<file path="src/rtl/riscv_i32_mem_responder_pkg.sv">
// Shared types for the RISC-V memory responder: request/response bundles,
// the local sequencing state and the halfword-combine helper.
package riscv_i32_mem_responder_pkg;

  typedef enum logic [1:0] {
    ST_IDLE  = 2'd0,
    ST_RD_LO = 2'd1,
    ST_RD_HI = 2'd2,
    ST_RESP  = 2'd3
  } t_resp_state;

  typedef struct packed {
    logic [31:0] address;
    logic [3:0]  byte_enable;
    logic        write_enable;
    logic        read_enable;
    logic [31:0] write_data;
  } t_riscv_mem_access_req;

  // 'wait' is a reserved word, so the stall flag is named mem_wait here.
  typedef struct packed {
    logic        mem_wait;
    logic [31:0] read_data;
  } t_riscv_mem_access_resp;

  function automatic logic [31:0] join_halves(input logic [15:0] hi_half,
                                              input logic [15:0] lo_half);
    return {hi_half, lo_half};
  endfunction

endpackage

</file>
<file path="src/rtl/riscv_i32_mem_responder.sv">
// Services core fetch/data requests from a one-cycle-latency SRAM, turning the
// latency into wait cycles and stitching halfword-aligned 32-bit reads.
module riscv_i32_mem_responder
  import riscv_i32_mem_responder_pkg::*;
#(
  parameter int ADDR_WIDTH = 14
) (
  input  logic                  clk,
  input  logic                  reset_n,
  input  logic [31:0]           mem_access_req__address,
  input  logic [3:0]            mem_access_req__byte_enable,
  input  logic                  mem_access_req__write_enable,
  input  logic                  mem_access_req__read_enable,
  input  logic [31:0]           mem_access_req__write_data,
  output logic                  mem_access_resp__wait,
  output logic [31:0]           mem_access_resp__read_data,
  output logic                  sram_select,
  output logic                  sram_read_not_write,
  output logic [3:0]            sram_write_enable,
  output logic [ADDR_WIDTH-1:0] sram_address,
  output logic [31:0]           sram_write_data,
  input  logic [31:0]           sram_read_data
);

  t_riscv_mem_access_req  w_req;
  t_riscv_mem_access_resp w_resp;

  t_resp_state            r_state;
  logic [ADDR_WIDTH+1:0]  r_addr;
  logic [31:0]            r_data;
  logic [15:0]            r_lo;

  logic [ADDR_WIDTH-1:0]  w_req_idx;
  logic [ADDR_WIDTH-1:0]  w_lo_idx;
  logic [ADDR_WIDTH-1:0]  w_hi_idx;
  logic                   w_wait;
  logic                   w_sel;
  logic                   w_rnw;
  logic [3:0]             w_we;
  logic [ADDR_WIDTH-1:0]  w_addr;
  logic                   w_unused_bits;

  assign w_req = '{
    address:      mem_access_req__address,
    byte_enable:  mem_access_req__byte_enable,
    write_enable: mem_access_req__write_enable,
    read_enable:  mem_access_req__read_enable,
    write_data:   mem_access_req__write_data
  };

  // Bits above the SRAM window and the byte offset never select anything.
  assign w_unused_bits = ^{w_req.address[31:ADDR_WIDTH+2], r_addr[0]};

  assign w_req_idx = w_req.address[ADDR_WIDTH+1:2];
  assign w_lo_idx  = r_addr[ADDR_WIDTH+1:2];
  assign w_hi_idx  = w_lo_idx + {{(ADDR_WIDTH-1){1'b0}}, 1'b1};

  always_comb begin
    w_wait = 1'b1;
    w_sel  = 1'b0;
    w_rnw  = 1'b1;
    w_we   = 4'b0000;
    w_addr = w_req_idx;
    if (reset_n) begin
      case (r_state)
        ST_IDLE: begin
          if (w_req.write_enable) begin
            w_wait = 1'b0;
            w_sel  = 1'b1;
            w_rnw  = 1'b0;
            w_we   = w_req.byte_enable;
          end else if (w_req.read_enable) begin
            w_sel  = 1'b1;
          end else begin
            w_wait = 1'b0;
          end
        end
        ST_RD_LO: begin
          // Second word fetch only for a halfword-offset read still in progress.
          if (w_req.read_enable && r_addr[1]) begin
            w_sel  = 1'b1;
            w_addr = w_hi_idx;
          end
        end
        ST_RD_HI: begin
          w_wait = 1'b1;
        end
        ST_RESP: begin
          w_wait = 1'b0;
        end
        default: begin
          w_wait = 1'b1;
        end
      endcase
    end
  end

  always_ff @(posedge clk) begin
    if (!reset_n) begin
      r_state <= ST_IDLE;
      r_addr  <= '0;
      r_data  <= '0;
      r_lo    <= '0;
    end else begin
      case (r_state)
        ST_IDLE: begin
          if (!w_req.write_enable && w_req.read_enable) begin
            r_addr  <= w_req.address[ADDR_WIDTH+1:0];
            r_state <= ST_RD_LO;
          end
        end
        ST_RD_LO: begin
          if (!w_req.read_enable) begin
            r_state <= ST_IDLE;
          end else if (r_addr[1]) begin
            r_lo    <= sram_read_data[31:16];
            r_state <= ST_RD_HI;
          end else begin
            r_data  <= sram_read_data;
            r_state <= ST_RESP;
          end
        end
        ST_RD_HI: begin
          if (!w_req.read_enable) begin
            r_state <= ST_IDLE;
          end else begin
            r_data  <= join_halves(sram_read_data[15:0], r_lo);
            r_state <= ST_RESP;
          end
        end
        ST_RESP: begin
          r_state <= ST_IDLE;
        end
        default: begin
          r_state <= ST_IDLE;
        end
      endcase
    end
  end

  assign w_resp.mem_wait  = w_wait;
  assign w_resp.read_data = (reset_n && (r_state == ST_RESP)) ? r_data : 32'h0;

  assign mem_access_resp__wait      = w_resp.mem_wait;
  assign mem_access_resp__read_data = w_resp.read_data;
  assign sram_select                = w_sel;
  assign sram_read_not_write        = w_rnw;
  assign sram_write_enable          = w_we;
  assign sram_address               = w_addr;
  assign sram_write_data            = w_req.write_data;

endmodule

</file>
<file path="config.mk">
export PLATFORM = asap7
export DESIGN_NAME = riscv_i32_mem_responder
export DESIGN_NICKNAME = d
export VERILOG_FILES = /design/src/rtl/riscv_i32_mem_responder_pkg.sv /design/src/rtl/riscv_i32_mem_responder.sv
export SDC_FILE = /design/constraint.sdc
export NUM_CORES = 1
export LEC_CHECK = 0
export BUFFER_PORTS_ARGS = -buffer_cell BUFx2_ASAP7_75t_R
export CORE_UTILIZATION = 38
export CORNER = BC
export DETAILED_ROUTE_END_ITERATION = 10
export GPL_TIMING_DRIVEN = 0
export PLACE_DENSITY = 0.67
export SETUP_SLACK_MARGIN = 5.0
export SYNTH_ARGS = -nofsm -noshare
export SYNTH_HDL_FRONTEND = slang
export SYNTH_SLANG_ARGS = --single-unit
</file>
<file path="constraint.sdc">
# times in ps, capacitances in fF
create_clock -name clk -period 250 [get_ports clk]
set_input_delay 25 -clock clk [delete_from_list [all_inputs] [get_ports clk]]
set_output_delay 25 -clock clk [all_outputs]
set_load 5 [all_outputs]
</file>
Yosys cells after proc, flatten, opt, wreduce, memory -nomap -nowiden
Index checks and enable logic that the tools add are counted.
{"block": "totals", "regBits": 66, "input_bits": 104}
{"block": "classes", "reduce_logical": 9, "addsub": 1, "eq_ne": 7, "muxes": 27}
{"cell": "2-to-1 mux 32 bit", "n": 4}
{"cell": "case mux 32 bit (2 select lines)", "n": 1}
{"cell": "2-to-1 mux 14 bit", "n": 3}
{"cell": "adder 14 x 1 -> 14 bit (second input constant)", "n": 1}
{"cell": "2-to-1 mux 4 bit", "n": 3}
{"cell": "2-to-1 mux 1 bit", "n": 10}
{"cell": "!= test 2 bit (second input constant)", "n": 4}
{"cell": "case mux 2 bit (4 select lines)", "n": 1}
{"cell": "2-to-1 mux 2 bit", "n": 3}
{"cell": "equality test 2 bit (second input constant)", "n": 2}
{"cell": "case mux 1 bit (2 select lines)", "n": 2}
{"cell": "AND reduction 4 bit", "n": 1}
{"cell": "logical AND 1 bit", "n": 3}
{"cell": "AND reduction 3 bit", "n": 1}
{"cell": "equality test 2 x 1 -> 1 bit (second input constant)", "n": 1}
{"cell": "logical NOT 2 bit", "n": 1}
{"cell": "AND reduction 2 bit", "n": 1}
{"cell": "nonzero test 2 bit", "n": 1}
{"cell": "logical NOT 1 bit", "n": 1}

Logic depth before layout (Yosys ltp)
Gate-level depths: netlist of the first run.
{"block": "logic_depth", "word_depth": 4, "ltp_mapped": 8, "ltp_nobuf": 5}

Worst setup path before layout of the first run
No wires, ideal clock.
{"block": "synth_path", "path_type": "reg-to-output", "start": "register r_addr[3]", "end": "output port sram_address[13]", "path_slack_ps": 25.6, "arrival_time_ps": 199.4, "stages_incl_launch_ff": 6, "n_path_buf": 0, "required_time_ps": 225.0, "path_cell_list": "DFFHQNx1 > OR4x1 > OR4x1 > OR4x1 > XOR2x2 > AO21x2"}
{"block": "synth_between", "elab_chain_len": 4}
{"item": "start, declared", "line": "riscv_i32_mem_responder.sv:29", "text": "logic [ADDR_WIDTH+1:0] r_addr;"}
{"item": "start signal, assigned", "line": "riscv_i32_mem_responder.sv:108", "text": "r_addr <= w_req.address[ADDR_WIDTH+1:0];"}
{"item": "adder 14 x 1 -> 14 bit", "line": "riscv_i32_mem_responder.sv:56", "text": "assign w_hi_idx = w_lo_idx + {{(ADDR_WIDTH-1){1'b0}}, 1'b1};"}
{"item": "2-to-1 mux 14 bit", "line": "riscv_i32_mem_responder.sv:80", "text": "if (w_req.read_enable && r_addr[1]) begin"}
{"item": "2-to-1 mux 14 bit", "line": "riscv_i32_mem_responder.sv:65", "text": "case (r_state)"}
{"item": "2-to-1 mux 14 bit", "line": "riscv_i32_mem_responder.sv:64", "text": "if (reset_n) begin"}
{"item": "end, declared", "line": "riscv_i32_mem_responder.sv:20", "text": "output logic [ADDR_WIDTH-1:0] sram_address,"}
No other way between the ends.

Worst setup path after layout of the first run
{"block": "layout_path", "start": "register r_addr[5]", "end": "output port sram_address[13]"}
The elaborated chain is that of the path after synthesis.

==> results of run 1 <==
[power by group through the flow]
stage	clock network, mW	registers, mW	logic (mW)
after floorplan	0	0.450	0.136
after CTS	0.327	0.436	0.214
after detailed placement	0	0.452	0.191
final	0.325	0.436	0.216
after global routing	0.339	0.437	0.225
after global placement	0	0.451	0.190
[path summary, 6_finish.rpt]
kind / to / slack [ps] / cells after the start
hold / removal: r_state[1] / 7 / 2
setup / recovery: sram_address[13] / -27 / 6
hold reg to reg: r_data[7] / 58 / 2
setup reg to reg: r_data[12] / 39 / 8
[cells in the final DEF, fill, tap and decap left out, types with 13 or more instances in the layout]
| master | n |
|---|---|
| DFFHQNx1 | 61 |
| BUFx3 | 36 |
| NOR2x1 | 48 |
| BUFx2 | 212 |
| OA211x2 | 66 |
| NAND2x1 | 70 |
| AO21x1 | 44 |
| AND2x2 | 13 |
| AND3x1 | 25 |
[state kept, by name, indices dropped and copies added (netlist names)]
signal / cells
r_addr: 15
r_state: 2
r_data: 32
r_lo: 16
[through the flow]
step / hold slack, ps / utilization, % / setup slack (ps) / cells
after floorplan: 36.1 / - / 25.6 / 436
after global placement: 47.9 / 48.0 / 3.80 / 661
after detailed placement: 48.0 / 48.0 / 2.31 / 661
after CTS: 6.07 / 52.8 / -27.4 / 723
after global routing: 6.30 / 53.6 / -32.7 / 731
final: 6.89 / 53.6 / -27.1 / 731
[cell families (layout without fill, tap and decap cells)]
group,after synthesis,after routing
xor gates and xnor gates,4,4
buffers and inverters,74,283
DFF,65,65
AOI/OAI and AO/OA,120,120
and+or+nand+nor,173,173
[routing by layer]
metal / part of all wire, % / GRT usage, %
M2: 36 / 20.0
M3: 46 / 17.4
M4: 12 / 3.40
M5: 7.1 / 4.65
M6: 0 / 0
M7: 0 / 0
[area by class of cell]
type | instances | area share, %
clock buffer | 16 | 2.63
tap | 86 | 3.43
sequential | 65 | 26.0
inverter | 6 | 0.378
timing repair buffer | 194 | 20.6
multi-input combinational | 297 | 39.5
buffer | 67 | 7.47
[repair_timing]
item                                   4_1_cts  5_1_grt
setup buffers                               15        7
setup endpoints to repair                   44       44
gates cloned                                 0        2
resized for setup                           39       12
endpoints found under the hold margin       31        0
hold buffers                                31        0
pin swaps                                   11        9
==> flow_summary_export.csv, run 1 <==
group,metric,value,unit
worst_setup_path,worstPathRequired,225,ps
timing,finalCritPeriodShare,111,%
worst_setup_path,slowest_delay,46,ps
placed_design,port_buffers,139,
clock_network,cts_buffer_depth,2,
layout,syn_to_final_growth,38.1,%
clock_network,cts_sinks,65,
layout,multiInputGateArea,28.9,sq um
synth,yosys-top-cells-area,"DFFHQNx1 36%, OA211x2 15%, NAND2x1 12%",
clock_network,root_buffer,"BUFx4",
hold_path,hp-start,"mem_access_req__read_enable",
clock_network,clk_latency,46,ps
hold_path,hp-class,"input port to flip-flop",
synth,syn_avg_cell_area,0.122,sq um
floorplanning,io_pins,189,
power,swShare,27.0,%
power,pwr-share-seq,44.6,%
timing,setup_viol,6,
detailed_routing,ant_nets,0,
timing,worst_pin_slew,72.4,ps
worst_setup_path,startpoint_type,"flip-flop",
floorplanning,die_h,13.8,microns
power,power.internal,714,uW
layout,drive_gt1_share,58.1,%
global_route,grt_max_degree,11,
synth,synth_comb_area_leader,"simple AND/OR/NAND/NOR gates",
worst_setup_path,path_class,"flip-flop to primary output",
detailed_routing,drt_iter0_drc,123,
power,power_density,13400,nW/um^2
timing,clock_skew,2.59,ps
synth,synth-simple-area-share,28.8,%
synth,yosys_warnings,1,
run,cap_viol_max_count,0,
worst_setup_path,cp_slowest_cell,"DFFHQNx1",
global_route,grt_pass1_wl,2250,microns
timing,finalCriticalPeriod,277,ps
detailed_routing,drt_wl_total,1450,microns
clock_network,path_clk_slew,16,ps
detailed_routing,m4WireLength,170,microns
detailed_routing,dr_total_vias,4837,
global_route,first_global_vias,4693,
layout,nFillCells,730,
floorplanning,die-area,191,sq um
synth,ys_ff_latch,65,
clock_network,cts_tree,"done",
synth,synth_area_leader_cell,"DFFHQNx1",
worst_setup_path,cp-end-kind,"primary output",
outcome,failed_checks,"setup timing",
global_route,grt_use_total,9.23,%
detailed_routing,wl_m3,658,microns
worst_setup_path,cp_top_family,"simple AND/OR/NAND/NOR gates",
synth,synthFlopType,"DFFHQNx1",
layout,area.sequential,19.0,sq um
layout,nets,744,
worst_setup_path,cp.arrival,252,ps
timing,rsz0062_at_grt,"true",
power,peakVddDrop,0.00371,V
floorplanning,initial_core_util,38.8,%
synth,synthArstFlopShare,0,%
power,p_switching,264,uW
synth,synth_top_area_share,35.8,%
synth,syn_inst,436,
detailed_routing,wire_per_inst,1.98,microns
power,combPwrFrac,22.1,%
detailed_routing,wl_m2,514,microns
power,clock_power_share,33.3,%
worst_setup_path,r2r-start,"r_state[1]",
detailed_routing,routed_via_density,6.62,
worst_setup_path,crit_buf_inv,1,
synth,synth_fa_ha_area_share,0,%
floorplanning,fp.coreArea,137,sq um
timing,setup_ws,-27.1,ps
global_route,grt_overflow_total,0,
clock_network,htree_levels,3,
worst_setup_path,cp_max_fo,4,
placed_design,placed_area,65.6,sq um
power,p_total,978,uW
synth,synth_area,53.0,sq um
synth,seq_area_frac_synth,35.8,%
layout,antenna_cells,0,
worst_setup_path,cp-startpoint,"r_addr[5]",
synth,synth_compound_area_share,24.0,%
placed_design,dp_hpwl,1070,microns
placed_design,place.gp.congestion,0.551,
synth,synth.distinct_cells,25,
worst_setup_path,path_cells,"OR4x1, OR4x1, OR4x1, XOR2x2, AO21x2, BUFx6f",
synth,synth_xor_area_share,1.21,%
detailed_routing,drc_errors,0,
floorplanning,die_w,13.8,microns
layout,fin_area,73.2,sq um
floorplanning,placementRows,43,
timing,hold_violations,0,
synth,synth.most_common_cell,"NAND2x1",
timing,relSlewSlack,77.4,%
detailed_routing,dr.pass1.iters,3,
worst_setup_path,path_common_cell,"OR4x1",
outcome,status,"finished with violations",
timing,max_freq,3610,MHz
timing,finalMaxSlewViolations,0,
synth,synth_commonest_cells,"71 x NAND2x1, 66 x OA211x2, 65 x DFFHQNx1, 62 x BUFx2, 50 x NOR2x1",
timing,setup_tns,-88.2,ps
clock_network,cts-buffers-inserted,9,
synth,synth_nets,540,
power,leakagePower,48.0,nW
(Power assumes the default switching activity.)
==> run 2, diff against run 1 <==
Settings changed: CORE_MARGIN set to 3.
==> run 2 against run 1 <==
The run still ends with setup timing unresolved. First-iteration DRC count fell by 37%. Non-clock buffer count grew 7. Critical endpoint unchanged. Design area up 1.2%. Via count barely moved. Global-route usage is 2.8 points lower. Sequential share of layout area shrank 0.31 points. Utilization up 1.9 points. Fmax is 0.63% higher. Die area grew 66%. Setup slack improved by 1.7 ps. Clock skew is 0.24 ps higher. Total power increased by 4.0%. Highest routed layer unchanged.
==> flow_summary_export.csv, run 2 (synthesis results as in run 1) <==
group,metric,value,unit
timing,max_freq,3630,MHz
worst_setup_path,cp_top_family,"simple AND/OR/NAND/NOR gates",
floorplanning,io_pins,189,
timing,hold_violations,0,
placed_design,dp_hpwl,1430,microns
worst_setup_path,cp_max_fo,4,
timing,rsz0062_at_grt,"true",
layout,syn_to_final_growth,39.8,%
detailed_routing,ant_nets,0,
layout,final_cell_mix,"212 x BUFx2, 70 x NAND2x1, 66 x OA211x2, 61 x DFFHQNx1, 49 x NOR2x1",
worst_setup_path,worstPathRequired,225,ps
timing,finalCritPeriodShare,110,%
global_route,grt_overflow_total,0,
floorplanning,placementRows,42,
power,peakVddDrop,0.00442,V
global_route,grt_pass1_wl,2540,microns
detailed_routing,drt_wl_total,1770,microns
global_route,grt_use_total,6.44,%
worst_setup_path,r2r-start,"r_state[1]",
global_route,grt_max_degree,12,
outcome,status,"finished with violations",
layout,final_common_cell,"BUFx2",
clock_network,clk_latency,47,ps
layout,largest_register,"r_data",
timing,setup_viol,8,
run,cap_viol_max_count,0,
layout,largest_reg_flops,32,
timing,finalCriticalPeriod,275,ps
clock_network,cts_buffer_depth,2,
timing,setup_tns,-108,ps
layout,reg.largest.list,"r_data (32), r_lo (16), r_addr (15)",
timing,worst_pin_slew,69.7,ps
worst_setup_path,cp.arrival,250,ps
worst_setup_path,startpoint_type,"flip-flop",
floorplanning,fp.coreArea,133,sq um
power,p_total,1.02,mW
clock_network,htree_levels,3,
layout,nets,751,
worst_setup_path,cp_slowest_cell,"DFFHQNx1",
detailed_routing,dr_total_vias,4840,
worst_setup_path,cp-end-kind,"primary output",
placed_design,port_buffers,139,
clock_network,cts_tree,"done",
outcome,failed_checks,"setup timing",
floorplanning,die-area,317,sq um
clock_network,root_buffer,"BUFx4",
timing,setup_ws,-25.4,ps
timing,relSlewSlack,78.2,%
floorplanning,die_w,17.8,microns
detailed_routing,dr.pass1.iters,4,
layout,antenna_cells,0,
detailed_routing,routed_via_density,6.59,
detailed_routing,wire_per_inst,2.41,microns
worst_setup_path,path_class,"flip-flop to primary output",
hold_path,hp-class,"input port to flip-flop",
power,power_density,13700,nW/um^2
clock_network,path_clk_slew,17,ps
global_route,first_global_vias,4535,
clock_network,cts_sinks,65,
detailed_routing,drt_iter0_drc,78,
floorplanning,die_h,17.8,microns
clock_network,cts-buffers-inserted,9,
worst_setup_path,crit_buf_inv,1,
hold_path,hp-start,"mem_access_req__read_enable",
floorplanning,initial_core_util,39.7,%
worst_setup_path,slowest_delay,48,ps
worst_setup_path,cp-startpoint,"r_addr[5]",
power,leakagePower,49.5,nW
layout,drive_gt1_share,58.4,%
timing,finalMaxSlewViolations,0,
timing,clock_skew,2.83,ps
detailed_routing,drc_errors,0,
worst_setup_path,path_cells,"OR4x1, OR4x1, OR4x1, XOR2x2, AO21x2, BUFx6f",
placed_design,place.gp.congestion,0.554,
worst_setup_path,path_common_cell,"OR4x1",
==> run 2: what timing repair did <==
| action | CTS | global route |
|---|---|---|
| pin swaps | 16 | 12 |
| setup endpoints to repair | 44 | 44 |
| gates cloned | 2 | 0 |
| hold endpoints to repair | 30 | 1 |
| hold buffers | 30 | 1 |
| setup buffers | 12 | 17 |
| gates resized for setup | 46 | 13 |
==> run 2: final timing paths <==
kind | end | slack (ps) | cells past startpoint
worst max-delay path | sram_address[13] | -25 | 6
worst min register to register | r_data[29] | 58 | 2
worst max register to register | r_data[22] | 36 | 8
worst min-delay path | r_state[1] | 8 | 2
==> run 2: cell type report <==
cell class,count,area (sq um)
Buffer,68,5.64
Multi-Input combinational cell,297,28.9
Tap cell,84,2.45
Fill cell,745,59.4
Clock inverter,2,0.175
Inverter,6,0.292
Sequential cell,65,19.0
Clock buffer,13,1.94
Timing Repair Buffer,200,15.7
==> run 2: through the flow <==
step	hold slack, ps	cells	util [%]	area, sq um	setup WS, ps
after floorplan	36.1	436	-	53.0	25.6
after global placement	47.7	659	49.1	65.6	3.71
after detailed placement	47.9	659	49.1	65.6	3.27
after CTS	0.150	718	54.1	72.2	-27.4
after global routing	4.75	735	55.5	74.1	-32.0
final	7.55	735	55.5	74.1	-25.4
==> run 2: report_power, final <==
part | internal, mW | switching [mW] | leakage, nW
clock | 0.207 | 0.150 | 1.82
combinational | 0.118 | 0.106 | 36.8
sequential | 0.419 | 0.0173 | 10.8
==> run 2: per-layer routing <==
| layer | routed length [microns] | vias to the layer above | GRT usage (%) |
|---|---|---|---|
| M5 | 183 | 0 | 4.29 |
| M3 | 672 | 355 | 10.2 |
| M7 | 0 | - | 0 |
| M1 | - | 1891 | - |
| M4 | 339 | 113 | 6.25 |
| M2 | 576 | 2481 | 11.7 |
| M6 | 0 | 0 | 0 |
==> run 2: worst register-to-register path, delay by kind of cell, from the launching register on <==
kind,cells,stage delay (ps)
AO/OA/AOI/OAI,2,47
flip-flops,1,41
buffers and inverters,4,80
AND/OR/NAND/NOR,2,38
==> run 3, diff against run 2 <==
--- a/config.mk
+++ b/config.mk
@@ -7,10 +7,12 @@
 export LEC_CHECK = 0
 export BUFFER_PORTS_ARGS = -buffer_cell BUFx2_ASAP7_75t_R
+export CELL_PAD_IN_SITES_DETAIL_PLACEMENT = 0
+export CELL_PAD_IN_SITES_GLOBAL_PLACEMENT = 1
 export CORE_MARGIN = 3
-export CORE_UTILIZATION = 38
+export CORE_UTILIZATION = 36
 export CORNER = BC
 export DETAILED_ROUTE_END_ITERATION = 10
 export GPL_TIMING_DRIVEN = 0
-export PLACE_DENSITY = 0.67
+export PLACE_DENSITY_LB_ADDON = 0.1
 export SETUP_SLACK_MARGIN = 5.0
 export SYNTH_ARGS = -nofsm -noshare
==> constraint.sdc (replaced) <==
# times in ps, capacitances in fF
create_clock -name clk -period 250 [get_ports clk]
set_input_delay 12.5 -clock clk [delete_from_list [all_inputs] [get_ports clk]]
set_output_delay 12.5 -clock clk [all_outputs]
set_load 5 [all_outputs]
==> run 3 against run 2 <==
The flow still finishes with violations (setup timing). Cell count increased by 4.2%. Die area increased by 3.7%. Critical path depth unchanged. Sequential share of layout area decreased by 0.30 points. Via count decreased by 0.62%. First-iteration DRC count increased by 28%. Critical path type unchanged. Largest power group unchanged.
==> flow_summary_export.csv, run 3 (synthesis results as in run 1) <==
group,metric,value,unit
clock_network,htree_levels,3,
worst_setup_path,path_cells,"OR4x1, OR4x1, OR4x1, XOR2x2, AO21x2, BUFx6f",
layout,utilization,52.2,%
clock_network,root_buffer,"BUFx4",
detailed_routing,drt_iter0_drc,100,
timing,setup_viol,2,
clock_network,cts-buffers-inserted,9,
detailed_routing,drt_wl_total,1810,microns
layout,fin_area,75.0,sq um
power,power.internal,723,uW
layout,reg.largest.list,"r_data (32), r_lo (16), r_addr (15)",
timing,finalCriticalPeriod,258,ps
timing,relSlewSlack,77.6,%
layout,drive_gt1_share,59.9,%
global_route,grt_max_degree,11,
placed_design,dp_hpwl,1450,microns
timing,setup_ws,-8.34,ps
placed_design,place.gp.congestion,0.534,
placed_design,place_ws,14.9,ps
clock_network,clk_latency,47,ps
layout,final_common_cell,"BUFx2",
layout,nFillCells,846,
outcome,failed_checks,"setup timing",
clock_network,cts_tree,"done",
worst_setup_path,slowest_delay,46,ps
floorplanning,die_w,18.1,microns
clock_network,cts_sinks,65,
detailed_routing,dr_total_vias,4810,
timing,hold_violations,0,
global_route,grt_use_total,6.58,%
floorplanning,fp.coreArea,144,sq um
layout,syn_to_final_growth,41.5,%
worst_setup_path,worstPathRequired,238,ps
timing,max_freq,3870,MHz
worst_setup_path,cp.arrival,246,ps
global_route,grt_pass1_wl,2640,microns
worst_setup_path,cp_max_fo,4,
floorplanning,placementRows,44,
power,p_switching,269,uW
floorplanning,io_pins,189,
clock_network,path_clk_slew,16,ps
power,peakVddDrop,0.00416,V
layout,largest_register,"r_data",
layout,nets,777,
detailed_routing,wl_m2,588,microns
detailed_routing,wl_m3,758,microns
power,clock_power_share,32.9,%
worst_setup_path,crit_buf_inv,1,
global_route,first_global_vias,4760,
worst_setup_path,cp_top_family,"simple AND/OR/NAND/NOR gates",
timing,rsz0062_at_grt,"true",
layout,antenna_cells,0,
timing,finalCritPeriodShare,103,%
detailed_routing,wire_per_inst,2.36,microns
detailed_routing,ant_nets,0,
clock_network,cts_buffer_depth,2,
power,swShare,27.1,%
power,leakagePower,47.4,nW
timing,setup_tns,-12.9,ps
timing,finalMaxSlewViolations,0,
layout,final_cell_mix,"258 x BUFx2, 70 x NAND2x1, 66 x OA211x2, 61 x DFFHQNx1, 49 x NOR2x1",
worst_setup_path,cp-end-kind,"primary output",
worst_setup_path,cp_slowest_cell,"DFFHQNx1",
placed_design,port_buffers,139,
hold_path,hp-class,"input port to flip-flop",
worst_setup_path,path_common_cell,"OR4x1",
floorplanning,die_h,18.1,microns
power,pwr-share-seq,44.0,%
run,cap_viol_max_count,0,
worst_setup_path,path_class,"flip-flop to primary output",
worst_setup_path,startpoint_type,"flip-flop",
floorplanning,die-area,329,sq um
detailed_routing,routed_via_density,6.28,
outcome,status,"finished with violations",
timing,worst_pin_slew,71.7,ps
layout,largest_reg_flops,32,
power,combPwrFrac,23.1,%
detailed_routing,m4WireLength,272,microns
detailed_routing,drc_errors,0,
power,power_density,13200,nW/um^2
global_route,grt_overflow_total,0,
detailed_routing,dr.pass1.iters,4,
timing,clock_skew,2.44,ps
floorplanning,initial_core_util,36.9,%
placed_design,placed_area,65.7,sq um
[run 3: changes by cell type in the layout (fill, tap and decap cells not counted)]
cell,previous run,this run
AND2x2,12,13
AND2x4,1,0
AO22x1,0,1
AO22x2,2,1
BUFx2,212,258
BUFx24,1,0
BUFx3,39,29
BUFx4f,2,7
BUFx6f,16,5
INVx2,0,1
INVx3,2,0
INVx5,1,0
[run 3: cell type report]
type	instances	area [sq um]	area share, %
buffer	67	5.26	7.02
clock buffer	16	1.92	2.57
inverter	6	0.277	0.370
multi-input combinational	297	28.8	38.5
sequential	65	19.0	25.4
tap	88	2.57	3.42
timing repair buffer	227	17.1	22.8
[run 3: worst paths after layout]
check / startpoint / to / slack (ps) / cells after the start
setup / recovery: r_addr[5] / sram_address[13] / -8 / 6
hold reg to reg: r_data[5] / r_data[5] / 58 / 2
hold / removal: sram_read_data[5] / r_data[5] / 2 / 3
setup reg to reg: r_state[1] / r_data[15] / 46 / 8
[run 3: worst register-to-register path: stages (launching register included)]
cell and delay (ps):
DFFHQNx1 37, BUFx3 15, INVx2 6, BUFx4f 17, NAND2x1 16, BUFx2 30
BUFx2 32, AO21x1 24, OA211x2 20
[run 3: power by group through the flow]
stage	registers (mW)	logic (mW)	clock network (mW)
2_1_floorplan	0.450	0.136	0
3_3_place_gp	0.451	0.194	0
3_5_place_dp	0.452	0.194	0
4_1_cts	0.436	0.228	0.330
5_1_grt	0.437	0.240	0.346
6_report	0.436	0.229	0.326
[run 3: routing by layer]
metal	share of wire, %	vias to the layer above	GRT usage [%]
M1	-	1944	-
M6	0	0	0
M5	11	2	4.42
M7	0	-	0
M2	32	2448	11.7
M3	42	304	11.6
M4	15	112	4.92
[run 3: repair_timing]
action	4_1_cts	5_1_grt
pin swaps	8	5
setup buffers	11	2
gates cloned	0	0
hold buffers	70	5
setup endpoints to repair	44	44
hold endpoints to repair	44	5
resized for setup	24	12
[run 3: metrics by stage]
step	cells	power (mW)	hold WS, ps
6_report	766	0.991	2.38
5_1_grt	766	1.02	0.365
4_1_cts	760	0.995	0.358
3_5_place_dp	663	0.646	35.1
3_3_place_gp	663	0.645	35.2
2_1_floorplan	436	0.585	23.6
